<file path="src/rtl/mult_seq.sv">
// Iterative shift-add multiplier for MULT/MULTU: one product bit per cycle,
// signed operands are reduced to magnitudes and the sign is reapplied in FIX.
module mult_seq #(
  parameter int WIDTH = 32
) (
  input  logic             clk,
  input  logic             reset,
  input  logic             start,
  input  logic             is_signed,
  input  logic [WIDTH-1:0] a,
  input  logic [WIDTH-1:0] b,
  output logic             busy,
  output logic             done,
  output logic [WIDTH-1:0] hi,
  output logic [WIDTH-1:0] lo
);
  localparam logic [1:0] IDLE = 2'd0;
  localparam logic [1:0] RUN  = 2'd1;
  localparam logic [1:0] FIX  = 2'd2;
  localparam int CW = (WIDTH > 1) ? $clog2(WIDTH) : 1;
  localparam logic [CW-1:0] LAST = CW'(WIDTH - 1);

  logic [1:0]         state;
  logic [WIDTH-1:0]   mag_a;
  logic [WIDTH-1:0]   mag_b;
  logic [WIDTH-1:0]   acc;
  logic               neg;
  logic [CW-1:0]      cnt;
  logic [WIDTH:0]     sum;
  logic [2*WIDTH-1:0] prod;

  // acc holds the upper product half; mag_b shifts out multiplier bits and
  // shifts in finished low product bits, so {acc,mag_b} is the product after WIDTH steps.
  always_comb begin
    sum  = {1'b0, acc} + (mag_b[0] ? {1'b0, mag_a} : {(WIDTH+1){1'b0}});
    prod = {acc, mag_b};
  end

  assign busy = (state != IDLE);

  always_ff @(posedge clk) begin
    if (reset) begin
      state <= IDLE;
      mag_a <= '0;
      mag_b <= '0;
      acc   <= '0;
      neg   <= 1'b0;
      cnt   <= '0;
      done  <= 1'b0;
      hi    <= '0;
      lo    <= '0;
    end else begin
      done <= 1'b0;
      case (state)
        IDLE: if (start) begin
          // |-2^(W-1)| wraps to itself, which is the correct unsigned magnitude
          mag_a <= (is_signed && a[WIDTH-1]) ? -a : a;
          mag_b <= (is_signed && b[WIDTH-1]) ? -b : b;
          neg   <= is_signed & (a[WIDTH-1] ^ b[WIDTH-1]);
          acc   <= '0;
          cnt   <= '0;
          state <= RUN;
        end
        RUN: begin
          acc   <= sum[WIDTH:1];
          mag_b <= {sum[0], mag_b[WIDTH-1:1]};
          cnt   <= cnt + 1'b1;
          if (cnt == LAST) state <= FIX;
        end
        FIX: begin
          {hi, lo} <= neg ? -prod : prod;
          done     <= 1'b1;
          state    <= IDLE;
        end
        default: state <= IDLE;
      endcase
    end
  end
endmodule

</file>
<file path="config.mk">
export PLATFORM = asap7
export DESIGN_NAME = mult_seq
export DESIGN_NICKNAME = d
export VERILOG_FILES = /design/src/rtl/mult_seq.sv
export SDC_FILE = /design/constraint.sdc
export NUM_CORES = 1
export LEC_CHECK = 0
export BUFFER_PORTS_ARGS = -buffer_cell BUFx2_ASAP7_75t_R
export CAP_MARGIN = 10
export CELL_PAD_IN_SITES_DETAIL_PLACEMENT = 1
export CELL_PAD_IN_SITES_GLOBAL_PLACEMENT = 1
export CORE_AREA = 1 1 20.9 21.1
export CORNER = BC
export DETAILED_ROUTE_END_ITERATION = 6
export DIE_AREA = 0 0 21.9 22.1
export MAX_ROUTING_LAYER = M5
export PLACE_DENSITY = 0.93
export SYNTH_ARGS = -nofsm -noshare
export SYNTH_HDL_FRONTEND = slang
export SYNTH_SLANG_ARGS = --single-unit
</file>
<file path="constraint.sdc">
# times in ps, capacitances in fF
create_clock -name clk -period 520 [get_ports clk]
set_input_delay 104 -clock clk [delete_from_list [all_inputs] [get_ports clk]]
set_output_delay 104 -clock clk [all_outputs]
set_load 1 [all_outputs]
</file>
<file path="asap7_excerpts/config.mk">
# Excerpt of asap7/config.mk
# A value set with ?= is a default, which the design's own settings replace.
export DONT_USE_CELLS          = *x1p*_ASAP7* *xp*_ASAP7*
export DONT_USE_CELLS          += SDF* ICG*
export PLACE_DENSITY ?= 0.60
export MIN_ROUTING_LAYER       ?= M2
export MIN_CLK_ROUTING_LAYER   ?= M4
export MAX_ROUTING_LAYER       ?= M7
</file>
<file path="asap7_excerpts/tech.lef">
# Excerpt of asap7/lef/asap7_tech_1x_201209.lef
LAYER M1
  TYPE ROUTING ;
  DIRECTION VERTICAL ;
  PITCH 0.036 ;
  WIDTH 0.018 ;
END M1
LAYER M2
  TYPE ROUTING ;
  DIRECTION HORIZONTAL ;
  WIDTH 0.018 ;
  PITCH 0.045 0.036 ;
END M2
LAYER M3
  TYPE ROUTING ;
  DIRECTION VERTICAL ;
  PITCH 0.036 ;
  WIDTH 0.018 ;
END M3
LAYER M4
  TYPE ROUTING ;
  DIRECTION HORIZONTAL ;
  PITCH 0.048 ;
  WIDTH 0.024 ;
END M4
LAYER M5
  TYPE ROUTING ;
  DIRECTION VERTICAL ;
  PITCH 0.048 ;
  WIDTH 0.024 ;
END M5
LAYER M6
  TYPE ROUTING ;
  DIRECTION HORIZONTAL ;
  PITCH 0.064 ;
  WIDTH 0.032 ;
END M6
LAYER M7
  TYPE ROUTING ;
  DIRECTION VERTICAL ;
  PITCH 0.064 ;
  WIDTH 0.032 ;
  TYPE ROUTING ;
  DIRECTION VERTICAL ;
END M7
# Excerpt of asap7/lef/asap7sc7p5t_28_R_1x_220121a.lef
SITE asap7sc7p5t
  CLASS CORE ;
  SIZE 0.054 BY 0.270 ;
END asap7sc7p5t
</file>
<file path="asap7_excerpts/setRC.tcl">
# Excerpt of asap7/setRC.tcl
# Resistance in kohm and capacitance in fF, per um of wire. Final timing uses extracted values instead.
set_layer_rc -layer M2 -resistance 4.62311E-02 -capacitance 1.84542E-01
set_layer_rc -layer M3 -resistance 3.63251E-02 -capacitance 1.53955E-01
set_layer_rc -layer M4 -resistance 2.03083E-02 -capacitance 1.89434E-01
set_layer_rc -layer M5 -resistance 1.93005E-02 -capacitance 1.71593E-01
set_layer_rc -layer M6 -resistance 1.18619E-02 -capacitance 1.76146E-01
set_layer_rc -layer M7 -resistance 1.25311E-02 -capacitance 1.47030E-01
set_wire_rc -signal -resistance 3.23151E-02 -capacitance 1.73323E-01
set_wire_rc -clock -resistance 5.13971E-02 -capacitance 1.44549E-01
</file>
<file path="asap7_excerpts/cells.lib">
/* Parts of the Liberty data used for synthesis and timing (excerpt, values as in the source). It
   holds, for a selection of cell families, the type with the most instances after synthesis of the
   first run. Some cells of the worst setup path after synthesis of the first run are included. Some
   of that path's arcs have their delay table, with only the index points near the path's slews and
   loads. Units and nominal conditions, the same in each file, are given once. Everything else is
   left out. */
/* asap7/lib/NLDM/asap7sc7p5t_AO_RVT_FF_nldm_211120.lib.gz */
library (asap7sc7p5t_AO_RVT_FF_nldm_211120) {
  delay_model : table_lookup;
  capacitive_load_unit (1,ff);
  leakage_power_unit : "1pW";
  time_unit : "1ps";
  voltage_unit : "1V";
  nom_temperature : 0;
  nom_voltage : 0.77;
  operating_conditions (PVT_0P77V_0C) {
    process : 1;
    temperature : 0;
    voltage : 0.77;
  }
  lu_table_template (delay_template_7x7_x1) {
    variable_1 : input_net_transition;
    variable_2 : total_output_net_capacitance;
  }
  cell (AO21x1_ASAP7_75t_R) {
    area : 0.08748;
    leakage_power () {
      value : 82.0151;
    }
    pin (Y) {
      direction : output;
      function : "(A1 * A2) + (B)";
      max_capacitance : 46.08;
    }
    pin (A1) {
      direction : input;
      capacitance : 0.620008;
    }
    pin (A2) {
      direction : input;
      capacitance : 0.634173;
    }
    pin (B) {
      direction : input;
      capacitance : 0.634463;
    }
  }
  cell (AO31x2_ASAP7_75t_R) {
    area : 0.23328;
    pin (Y) {
      direction : output;
      function : "(A1 * A2 * A3) + (B)";
      max_capacitance : 92.16;
      timing () {
        related_pin : "A2";
        timing_sense : positive_unate;
        timing_type : combinational;
        cell_rise (delay_template_7x7_x1) {
          index_1 ("20, 40");
          index_2 ("2.88, 5.76, 11.52");
          values ( \
            "21.2461, 25.6403, 33.6053", \
            "24.0438, 28.4983, 36.5846" \
          );
        }
      }
    }
    pin (A1) {
      direction : input;
      capacitance : 1.23661;
    }
    pin (A2) {
      direction : input;
      capacitance : 1.15767;
    }
    pin (A3) {
      direction : input;
      capacitance : 1.1476;
    }
    pin (B) {
      direction : input;
      capacitance : 0.995971;
    }
  }
}
/* asap7/lib/NLDM/asap7sc7p5t_INVBUF_RVT_FF_nldm_220122.lib.gz */
library (asap7sc7p5t_INVBUF_RVT_FF_nldm_211120) {
  lu_table_template (delay_template_7x7_x1) {
    variable_1 : input_net_transition;
    variable_2 : total_output_net_capacitance;
  }
  cell (BUFx2_ASAP7_75t_R) {
    area : 0.0729;
    leakage_power () {
      value : 86.9786;
    }
    pin (Y) {
      direction : output;
      function : "A";
      max_capacitance : 92.16;
      timing () {
        related_pin : "A";
        timing_sense : positive_unate;
        timing_type : combinational;
        cell_fall (delay_template_7x7_x1) {
          index_1 ("5, 10, 20, 40");
          index_2 ("5.76, 11.52, 23.04");
          values ( \
            "19.421, 26.363, 39.8217", \
            "21.0313, 27.9712, 41.4448", \
            "24.1683, 31.066, 44.5322", \
            "29.1814, 36.1697, 49.6531" \
          );
        }
      }
    }
    pin (A) {
      direction : input;
      capacitance : 0.577042;
    }
  }
  cell (INVx1_ASAP7_75t_R) {
    area : 0.04374;
    leakage_power () {
      value : 32.6162;
    }
    pin (Y) {
      direction : output;
      function : "!A";
      max_capacitance : 46.08;
    }
    pin (A) {
      direction : input;
      capacitance : 0.683716;
    }
  }
}
/* asap7/lib/NLDM/asap7sc7p5t_SIMPLE_RVT_FF_nldm_211120.lib.gz */
library (asap7sc7p5t_SIMPLE_RVT_FF_nldm_250407) {
  lu_table_template (delay_template_7x7) {
    variable_1 : input_net_transition;
    variable_2 : total_output_net_capacitance;
  }
  cell (XNOR2x2_ASAP7_75t_R) {
    area : 0.16038;
    cell_leakage_power : 154.365;
    leakage_power () {
      value : 154.365;
    }
    pin (Y) {
      direction : output;
      function : "(A * B) + (!A * !B)";
      max_capacitance : 92.16;
    }
    pin (A) {
      direction : input;
      capacitance : 1.08224;
    }
    pin (B) {
      direction : input;
      capacitance : 1.01434;
    }
  }
  cell (XOR2x2_ASAP7_75t_R) {
    area : 0.16038;
    pin (Y) {
      direction : output;
      function : "(A * !B) + (!A * B)";
      max_capacitance : 92.16;
      timing () {
        related_pin : "B";
        timing_sense : non_unate;
        timing_type : combinational;
        cell_rise (delay_template_7x7) {
          index_1 ("5, 10, 20");
          index_2 ("1.44, 2.88, 5.76");
          values ( \
            "23.7563, 26.3745, 30.8549", \
            "25.3921, 28.0178, 32.4869", \
            "28.3523, 30.9757, 35.4471" \
          );
        }
      }
    }
    pin (A) {
      direction : input;
      capacitance : 0.995826;
    }
    pin (B) {
      direction : input;
      capacitance : 1.08174;
    }
  }
}
/* asap7/lib/NLDM/asap7sc7p5t_SEQ_RVT_FF_nldm_220123.lib */
library (asap7sc7p5t_SEQ_RVT_FF_nldm_220123) {
  lu_table_template (delay_template_7x7) {
    variable_1 : input_net_transition;
    variable_2 : total_output_net_capacitance;
  }
  cell (DFFHQNx1_ASAP7_75t_R) {
    area : 0.2916;
    leakage_power () {
      value : 150.698;
    }
    pin (QN) {
      direction : output;
      function : "IQN";
      max_capacitance : 46.08;
      timing () {
        related_pin : "CLK";
        timing_sense : non_unate;
        timing_type : rising_edge;
        cell_fall (delay_template_7x7) {
          index_1 ("5, 10");
          index_2 ("2.88, 5.76");
          values ( \
            "41.5655, 50.4255", \
            "43.095, 51.954" \
          );
        }
      }
    }
    pin (CLK) {
      direction : input;
      capacitance : 0.52201;
    }
    pin (D) {
      direction : input;
      capacitance : 0.62135;
    }
    ff (IQN,IQNN) {
      clocked_on : "CLK";
      next_state : "!D";
    }
  }
}
</file>
-- Use of the excerpt's cells after synthesis of the first run
- instances and area (cell type ; count ; area of all instances (µm²)):
    DFFHQNx1 ; 169 ; 49.280
    AO21x1 ; 162 ; 14.172
    BUFx2 ; 125 ; 9.112
    XNOR2x2 ; 115 ; 18.444
    INVx1 ; 108 ; 4.724
    XOR2x2 ; 43 ; 6.896
    AO31x2 ; 9 ; 2.100
    other types (34) ; 775 ; 83.339
    total ; 1506 ; 188.067

-- Cell delays on the worst setup path before layout of the first run
Ideal clock, no wire load.
- path kind: register to register
- clock arrival at the launching flip-flop: 0.0 ps
- arc by arc (cell type ; arc ; edges ; input slew (ps) ; load (fF) ; arc delay (ps) ; output arrival (ps)):
    DFFHQNx1 ; CLK -> QN ; rise -> fall ; 0.0 ; 3.10 ; 40.7 ; 40.7
    BUFx2 ; A -> Y ; fall -> fall ; 25.8 ; 6.77 ; 26.8 ; 67.5
    BUFx2 ; A -> Y ; fall -> fall ; 20.1 ; 6.68 ; 25.3 ; 92.8
    BUFx2 ; A -> Y ; fall -> fall ; 19.6 ; 9.59 ; 28.6 ; 121.5
    BUFx2 ; A -> Y ; fall -> fall ; 26.6 ; 9.79 ; 30.7 ; 152.1
    BUFx2 ; A -> Y ; fall -> fall ; 27.3 ; 8.07 ; 28.8 ; 180.9
    NOR2x1 ; A -> Y ; fall -> rise ; 23.2 ; 1.65 ; 13.1 ; 194.0
    FAx1 ; CI -> CON ; rise -> fall ; 17.9 ; 3.41 ; 26.0 ; 220.0
    AND2x2 ; B -> Y ; fall -> fall ; 42.3 ; 0.61 ; 22.6 ; 242.6
    OR3x1 ; B -> Y ; fall -> fall ; 6.5 ; 1.66 ; 22.7 ; 265.4
    AO21x1 ; A1 -> Y ; fall -> fall ; 13.1 ; 2.49 ; 21.6 ; 287.0
    NAND3x1 ; C -> Y ; fall -> rise ; 15.5 ; 1.72 ; 17.2 ; 304.2
    AO31x2 ; A2 -> Y ; rise -> rise ; 21.4 ; 4.48 ; 23.9 ; 328.1
    AO31x2 ; A3 -> Y ; rise -> rise ; 18.4 ; 1.08 ; 17.0 ; 345.1
    XOR2x2 ; B -> Y ; rise -> rise ; 8.8 ; 0.52 ; 23.3 ; 368.4
    AO32x1 ; A3 -> Y ; rise -> rise ; 6.5 ; 0.62 ; 17.0 ; 385.4
- data arrival time: 385.4 ps
- required time: 504.6 ps
- slack: 119.2 ps

==> results of run 1 <==
-- state kept, by name (all words and copies together) (netlist names) --
signal,cells
acc,32
hi,32
lo,32
mag_a,32
mag_b,32
cnt,5
state,2
done,1
neg,1
-- per-stage QoR --
| stage | setup slack, ps | cells | power (uW) |
|---|---|---|---|
| 4_1_cts | 154 | 1701 | 1440 |
| 6_report | 149 | 1701 | 1440 |
| 5_1_grt | 143 | 1701 | 1460 |
| 2_1_floorplan | 119 | 1506 | 815 |
| 3_5_place_dp | 152 | 1669 | 854 |
| 3_3_place_gp | 155 | 1669 | 848 |
-- cell usage after synthesis, types with 44 or more instances --
cell	count
OA211x2	73
INVx1	108
OA21x2	94
OR3x1	56
AND2x2	63
XNOR2x2	115
AO21x1	162
AND3x1	44
DFFHQNx1	169
BUFx2	125
NAND2x1	52
NOR2x1	50
-- final timing paths --
check	startpoint	slack, ps	end
setup reg to reg	mag_b[0]$_SDFFE_PP0P_	149	hi[30]$_SDFFE_PP0P_
hold / removal	mag_b[18]$_SDFFE_PP0P_	44	mag_b[18]$_SDFFE_PP0P_
hold reg to reg	mag_b[18]$_SDFFE_PP0P_	44	mag_b[18]$_SDFFE_PP0P_
setup / recovery	mag_b[0]$_SDFFE_PP0P_	149	hi[30]$_SDFFE_PP0P_
-- layer usage --
metal	part of all wire	track usage	up-vias
M7	0	-	-
M3	0.47	0.223	880
M2	0.42	0.284	7972
M1	-	-	5427
M5	0.026	0.0254	0
M6	0	-	0
M4	0.084	0.0199	127
-- critical path: cells and delay by family (launching register included) --
family          cells  cell delay (ps)
simple gates        4              182
flops               1               89
compound gates      3               54
xor+xnor            1               26
-- where the power goes --
group	internal, uW	total (uW)	switching [uW]	leakage, uW
Clock	383	595	212	0.00710
Combinational	149	281	132	0.106
Sequential	515	560	44.8	0.0277
-- cell families (layout without fill, tap and decap cells) --
| family | count (synthesis) | in the layout | share of synthesized area |
|---|---|---|---|
| flops | 169 | 169 | 0.262 |
| simple gates | 415 | 415 | 0.209 |
| xor+xnor | 160 | 160 | 0.137 |
| fa+ha+maj | 17 | 17 | 0.0122 |
| compound gates | 508 | 508 | 0.305 |
| buf+inv | 237 | 284 | 0.0754 |
-- cell type report --
type,instances,area share
multi-input cells,1100,0.619
repair buffers,144,0.0535
well taps,148,0.0214
clock buffers,28,0.0340
clock inverters,4,0.00333
flip-flops and latches,169,0.245
inverters,108,0.0235
==> results.md, run 1 <==
- Status: finished, final reports clean
- Post-CTS Repair Setup Buffers: 0
- Fin. Hold Viols: 0
- Clock Sink Count: between 150 and 200
- Post-route clock period utilization: 0.714
- TritonCTS clock tree: done
- Worst-path fanout max: 34
- Share of the core filled with cells: 0.507
- Worst IR Drop VDD: 3290 uV
- Kind of critical path: flop to flop
- Distinct cell type count of the synthesized netlist: between 40 and 50
- Post-synth top area cell: DFFHQNx1
- Crit path capture type: flop
- Type of the most critical hold path: flop to flop
- Clock buffers created by TritonCTS: 17
- Number of setup violations in the final report: 0
- Fraction of synthesis flops using an asynchronous set or reset pin: 0
- DR WL M3: 2.17 mm
- Final worst path period need: ~370 ps
- Horizontal die dimension: between 20 and 25 um
- Area of the die: 484 um2
- Sequential cell area: just under 50 um2
- CTS Buffer Depth: 2
- Required time worst endpoint: 571 ps
- HPWL after detailed placement: 3.44 mm
- Mean instance size in the synthesized netlist: ~0.12 um2
- Post-detailed-placement cell area: 194 um2
- Max Cap Viol: 0
- Global route overflow: 0
- Final weighted congestion in routability-driven placement: about 0.65
- Buffers on Ports: approximately 130
- Maximum clock frequency: approximately 2700 MHz
- Count of fill cells added during filler insertion: 2650
- Number of levels in the clock H-tree: 4
- Sequence of cells on the critical path: AND5x1 > AND5x1 > AND4x1 > AO21x1 > AND4x1 > OA21x2 > XNOR2x2 > AOI21x1
- Post-route clock skew: approximately 6 ps
- Via Count: roughly 14000
- WL M2: 1.95 mm
- Fin nets: between 1500 and 2000
- Number of global-route vias before repair: about 13000
- Max-Slew Margin vs Limit: 0.341
- Die H: ~22 um
- Cells on worst reg2reg path: 8
- Effective utilization at floorplan: 0.474
- Share of the synthesized area in the top cell type: 0.262
- Maximum number of pins on one net before global-route repair: 69
- Resized Gates After CTS: 0
- Number of iterations in the first detailed-routing pass: 5
- Worst-Margin Slew: 211 ps
- Num rows: 74
- Synthesized Nets: 1575
- Commonest non-fill, non-tap cell in the layout: DFFHQNx1
- Cell at the slowest stage of the critical path: DFFHQNx2
- Synth area leaders: DFFHQNx1, XNOR2x2, AO21x1
- Area delta synth->final: 7.04%
- Startpoint class of the critical path: flop
- Share of post-route cells with drive strength above 1: 0.425
- Commonest cells after routing, fill and taps aside: DFFHQNx1, AO21x1, BUFx2, XNOR2x2, INVx1
- WL per Instance: ~2.7 um
- First-pass GRT wire length: approximately 7.1 mm
- Syn Std Cell Area: around 190 um2
- Count of yosys warnings during synthesis: 1
- Number of vias per cell: 8.47
- DRC violations left: 0
- Worst endpoint data arrival time: ~420 ps
- Sum of M4 wire segment lengths after detailed routing: between 300 and 400 um
- Total global routing track utilization: 0.148
- # diodes: 0
- Hold Path Depth: 1
- Clock latency on the worst-skew pair: roughly 66 ps
- DRC violation total after the first TritonRoute iteration: 460
- Hold-fix buffers, CTS: 0
- Instance count of the mapped netlist: 1506
- Pwr Density: a little over 7000 nW/um2
- Hold Worst Slack: about 44 ps
- Post-CTS clock slew at the launch and capture registers of the worst setup and hold paths: 15 ps
- Top Ports: 134
- Leakage power figure: around 0.14 uW
- Count of antenna-violating nets left after detailed routing: 0
- CTS root buffer: BUFx4
- Post-synthesis sequential element count: approximately 170
- Core Region: approximately 400 um2
- Final Slew Violations: 0
- Critical Path Max Stage Delay: 89 ps
- Final WL: 4.63 mm
- Total negative slack for setup checks: 0 ps
- Summed area of non-filler cells in the final layout: 201 um2
- Total area of multi-input combinational cells: about 120 um2
- Sequential element share of the synthesized area: 0.262
- Unrepaired setup endpoints after global routing: false
- Most frequently used flop master after synthesis: DFFHQNx1
Power figures use the tool's default switching activity.
==> run 2: changes to the inputs <==
==> constraint.sdc (replaced) <==
# times in ps, capacitances in fF
create_clock -name clk -period 380 [get_ports clk]
set_input_delay 76 -clock clk [delete_from_list [all_inputs] [get_ports clk]]
set_output_delay 76 -clock clk [all_outputs]
set_load 1 [all_outputs]
==> results.md, run 2 (synthesized netlist as in run 1, its figures left out) <==
- Sequence of cells on the critical path: BUFx6f > OA21x2 > NOR2x1 > AND4x1 > AND2x2 > AOI221x1 > NAND2x1 > XNOR2x2 > OAI22x1
- Worst endpoint data arrival time: 380 ps
- Worst-Margin Slew: around 160 ps
- Switching share of power: 0.304
- Buffers on Ports: between 100 and 150
- Commonest non-fill, non-tap cell in the layout: DFFHQNx1
- TritonCTS clock tree: done
- First-pass GRT wire length: approximately 7.1 mm
- Number of global-route vias before repair: between 10000 and 15000
- CTS root buffer: BUFx4
- Number of vias per cell: roughly 8.3
- Via Count: 14200
- Final WL: 4.62 mm
- Worst min-delay path startpoint: a[0]
- Resized Gates After CTS: 0
- Total negative slack for setup checks: 0 ps
- Max Cap Viol: 0
- Post-CTS Repair Setup Buffers: 0
- Post-route clock period utilization: 0.869
- Crit path capture type: flop
- Final weighted congestion in routability-driven placement: 0.655
- Count of antenna-violating nets left after detailed routing: 0
- DRC violation total after the first TritonRoute iteration: 359
- DR WL M3: 2.21 mm
- Maximum clock frequency: slightly above 3000 MHz
- Launch point of the worst path: mag_b[0]$_SDFFE_PP0P_
- Clock Sink Count: around 170
- Area of the die: ~480 um2
- Effective utilization at floorplan: 0.474
- Pwr Density: about 9000 nW/um2
- Top Ports: 134
- Startpoint class of the critical path: flop
- WL M2: roughly 1.9 mm
- Die H: around 22 um
- Maximum number of pins on one net before global-route repair: 65
- Area delta synth->final: 6.61%
- Fin. Hold Viols: 0
- Global route overflow: 0
- Worst IR Drop VDD: 4520 uV
- Sum of M4 wire segment lengths after detailed routing: ~340 um
- Portion of total power attributed to the clock network: 0.358
- HPWL after detailed placement: ~3.5 mm
- Switching power: between 500 and 600 uW
- DRC violations left: 0
- Max-Slew Margin vs Limit: 0.501
- Leakage power figure: roughly 0.14 uW
- Critical Path Max Stage Delay: 62 ps
- Core Region: approximately 400 um2
- Fin nets: roughly 1600
- Unrepaired setup endpoints after global routing: false
- Clock latency on the worst-skew pair: 67 ps
- # diodes: 0
- Horizontal die dimension: about 22 um
- Post-route clock skew: 6.01 ps
- Highest metal layer with signal wires: M5
- WL per Instance: around 2.7 um
- Total global routing track utilization: 0.148
- Number of iterations in the first detailed-routing pass: 4
- Required time worst endpoint: 430 ps
- Share of post-route cells with drive strength above 1: 0.428
- Final Slew Violations: 0
- Sequential Power Share: 0.425
- Status: finished, final reports clean
- Kind of critical path: flop to flop
- Share of power burned in combinational logic: 0.217
- CTS Buffer Depth: 2
- Worst-path fanout max: 54
- Cell at the slowest stage of the critical path: DFFHQNx2
- Internal power consumption: between 1000 and 1500 uW
- Commonest cells after routing, fill and taps aside: DFFHQNx1, AO21x1, BUFx2, XNOR2x2, INVx1
- R2r startpoint: mag_b[0]$_SDFFE_PP0P_
- Clock buffers created by TritonCTS: 17
- Final cell count without fillers: between 1500 and 2000
- Type of the most critical hold path: input pin to flop
- Hold-fix buffers, CTS: 0
- Number of setup violations in the final report: 0
- Final worst path period need: ~330 ps
- Post-CTS clock slew at the launch and capture registers of the worst setup and hold paths: approximately 19 ps
- Num rows: 74
- Number of levels in the clock H-tree: 4
- Placed insts: 1677
-- run 2: cell types whose count changed in the layout (fill, tap and decap cells not counted), sizes merged --
cell,delta
BUF,+2
CKINVDC,+1
INV,+5
-- run 2: area by class of cell --
class / count / area [um2]
multi-input combinational: 1100 / 125
fill: 2631 / 197
tap: 148 / 4.32
clock inverter: 10 / 1.59
clock buffer: 22 / 4.30
inverter: 108 / 4.74
sequential: 169 / 49.3
timing repair buffer: 152 / 11.6
-- run 2: final timing paths --
path	slack [ps]	depth (start not counted)	endpoint
worst max-delay path	50	9	acc[21]$_SDFFE_PP0P_
worst min register to register	44	1	mag_b[26]$_SDFFE_PP0P_
worst max register to register	50	9	acc[21]$_SDFFE_PP0P_
worst min-delay path	32	2	mag_a[0]$_SDFFE_PP0P_
-- run 2: metal layers --
metal | track usage | vias to the layer above
M2 | 0.282 | 7927
M7 | - | -
M4 | 0.0179 | 108
M1 | - | 5443
M3 | 0.224 | 765
M5 | 0.0273 | 0
M6 | - | 0
-- run 2: power groups by stage --
stage               clock [uW]  combinational [uW]  sequential (uW)
floorplan                    0                 358              758
global placement             0                 381              782
detailed placement           0                 387              784
CTS                        644                 389              762
global route               663                 403              764
finish                     642                 390              763
-- run 2: through the flow --
stage / setup slack, ps / hold WS [ps] / power [uW] / area [um2] / utilization
6_report: 49.9 / 31.8 / 1800 / 200 / 0.505
5_1_grt: 48.0 / 30.2 / 1830 / 200 / 0.505
4_1_cts: 55.1 / 30.0 / 1790 / 200 / 0.505
3_5_place_dp: 38.5 / 42.9 / 1170 / 195 / 0.490
3_3_place_gp: 43.1 / 42.2 / 1160 / 195 / 0.490
2_1_floorplan: 0.475 / 38.6 / 1120 / 188 / -
-- run 2: critical path, delay by kind of cell, from the launching register on --
kind	cells	cell delay (ps)
XOR/XNOR	1	28
flip-flops	1	62
AND/OR/NAND/NOR	4	94
AO/OA/AOI/OAI	3	66
buffers and inverters	1	32
==> run 3: changes to the inputs <==
==> constraint.sdc (replaced) <==
# times in ps, capacitances in fF
create_clock -name clk -period 325 [get_ports clk]
set_input_delay 65 -clock clk [delete_from_list [all_inputs] [get_ports clk]]
set_output_delay 65 -clock clk [all_outputs]
set_load 1 [all_outputs]
==> results.md, run 3 (synthesized netlist as in run 1, its figures left out) <==
- Max Cap Viol: 0
- CTS Buffer Depth: 2
- Global route overflow: 0
- Commonest cells after routing, fill and taps aside: DFFHQNx1, AO21x1, BUFx2, XNOR2x2, INVx1
- Effective utilization at floorplan: 0.474
- Number of global-route vias before repair: about 13000
- Clock Sink Count: 169
- Clock buffers created by TritonCTS: 17
- Clock latency on the worst-skew pair: approximately 67 ps
- Worst-Margin Slew: roughly 170 ps
- Worst-path fanout max: 27
- Unrepaired setup endpoints after global routing: false
- Fin. Hold Viols: 0
- Post-CTS Repair Setup Buffers: 0
- Max-Slew Margin vs Limit: 0.474
- Startpoint class of the critical path: flop
- Worst endpoint data arrival time: between 300 and 400 ps
- Hold Worst Slack: between 15 and 20 ps
- Horizontal die dimension: around 22 um
- Leakage power figure: between 0.1 and 0.15 uW
- Buffers on Ports: about 130
- Post-route clock period utilization: 0.975
- First-pass GRT wire length: between 7 and 8 mm
- Num rows: between 70 and 80
- Post-CTS clock slew at the launch and capture registers of the worst setup and hold paths: 15 ps
- Maximum clock frequency: about 3200 MHz
- R2r startpoint: mag_b[0]$_SDFFE_PP0P_
- Total power consumption of the routed design: between 2000 and 2500 uW
- Required time worst endpoint: between 300 and 400 ps
- Final Slew Violations: 0
- Maximum number of pins on one net before global-route repair: 63
- Number of iterations in the first detailed-routing pass: 6
- Commonest non-fill, non-tap cell in the layout: DFFHQNx1
- Worst IR Drop VDD: roughly 5300 uV
- TritonCTS clock tree: done
- Area of the die: between 400 and 500 um2
- Total global routing track utilization: 0.153
- Share of post-route cells with drive strength above 1: 0.439
- Status: finished, final reports clean
- Number of levels in the clock H-tree: 4
- DRC violation total after the first TritonRoute iteration: 343
- Number of vias per cell: around 8.4
- Crit path capture type: flop
- Fin nets: about 1600
- R2R setup slack: 8 ps
- R2r endpoint: acc[26]$_SDFFE_PP0P_
- Top Ports: around 130
- Worst min-delay path startpoint: a[30]
- Final worst path period need: 317 ps
- Hold worst-path end: mag_a[31]$_SDFFE_PP0P_
- Post-route clock skew: 6.87 ps
- Final weighted congestion in routability-driven placement: around 0.64
- Hold Path Depth: 3
- Via Count: about 15000
- Die H: between 20 and 25 um
- Total negative slack for setup checks: 0 ps
- Summed area of non-filler cells in the final layout: roughly 200 um2
- Core Region: 397 um2
- Kind of critical path: flop to flop
- Cells on worst reg2reg path: 11
- HPWL after detailed placement: 3.57 mm
- Type of the most critical hold path: input pin to flop
- Count of antenna-violating nets left after detailed routing: 0
- # diodes: 0
- Post-detailed-placement cell area: approximately 200 um2
- DRC violations left: 0
- Final WL: 4.75 mm
- Hold-fix buffers, CTS: 0
- CTS root buffer: BUFx4
- Area delta synth->final: 8.23%
- Pwr Density: approximately 11000 nW/um2
- WL per Instance: between 2 and 3 um
- Number of setup violations in the final report: 0
## run 3: worst max-delay path, stage by stage (launching register included)
cell	delay, ps
DFFHQNx2	57
BUFx3	27
BUFx6f	21
BUFx3	29
NOR2x1	10
XNOR2x2	29
AND4x1	32
AND2x2	17
AO21x1	13
AO21x1	13
XNOR2x2	26
OAI22x1	10
## run 3: what timing repair did
| item | 4_1_cts | 5_1_grt |
|---|---|---|
| endpoints found under the hold margin | 0 | 0 |
| endpoints found under the setup margin | 0 | 1 |
| gates resized for setup | 0 | 1 |
## run 3: worst max-delay path by stage
stage / startpoint / end / slack, ps
floorplan: mag_b[0]$_SDFFE_PP0P_ / acc[19]$_SDFFE_PP0P_ / -14
global placement: b[3] / mag_b[30]$_SDFFE_PP0P_ / 13
detailed placement: b[3] / mag_b[30]$_SDFFE_PP0P_ / 11
CTS: mag_b[0]$_SDFFE_PP0P_ / acc[30]$_SDFFE_PP0P_ / 9
global route: mag_b[0]$_SDFFE_PP0P_ / acc[28]$_SDFFE_PP0P_ / 2
finish: mag_b[0]$_SDFFE_PP0P_ / acc[26]$_SDFFE_PP0P_ / 8
## run 3: layer usage
layer  GRT usage  up-vias  wire length [um]  share of wire
M1             -     5499                 -              -
M2         0.291     8082              1960           0.41
M3         0.229      865              2250           0.47
M4        0.0254      107               423          0.089
M5        0.0263        0               112          0.024
M6             -        0                 0              0
M7             -        -                 0              0
## run 3: area by class of cell
class	instances	area [um2]
Fill cell	2671	194
Multi-Input combinational cell	1100	125
Sequential cell	169	49.3
Timing Repair Buffer	180	14.1
Clock buffer	22	4.83
Inverter	108	4.74
Tap cell	148	4.32
Clock inverter	10	1.52
## run 3: where the power goes
| group | switching (uW) | internal (uW) |
|---|---|---|
| clock network | 357 | 448 |
| registers | 58.9 | 825 |
| logic | 230 | 250 |
## run 3: per-stage QoR
stage	worst slack [ps]	utilization	cells
2_1_floorplan	-13.5	-	1506
3_3_place_gp	13.4	0.497	1705
3_5_place_dp	10.5	0.497	1705
4_1_cts	8.95	0.513	1737
5_1_grt	1.89	0.513	1737
6_report	8.26	0.513	1737
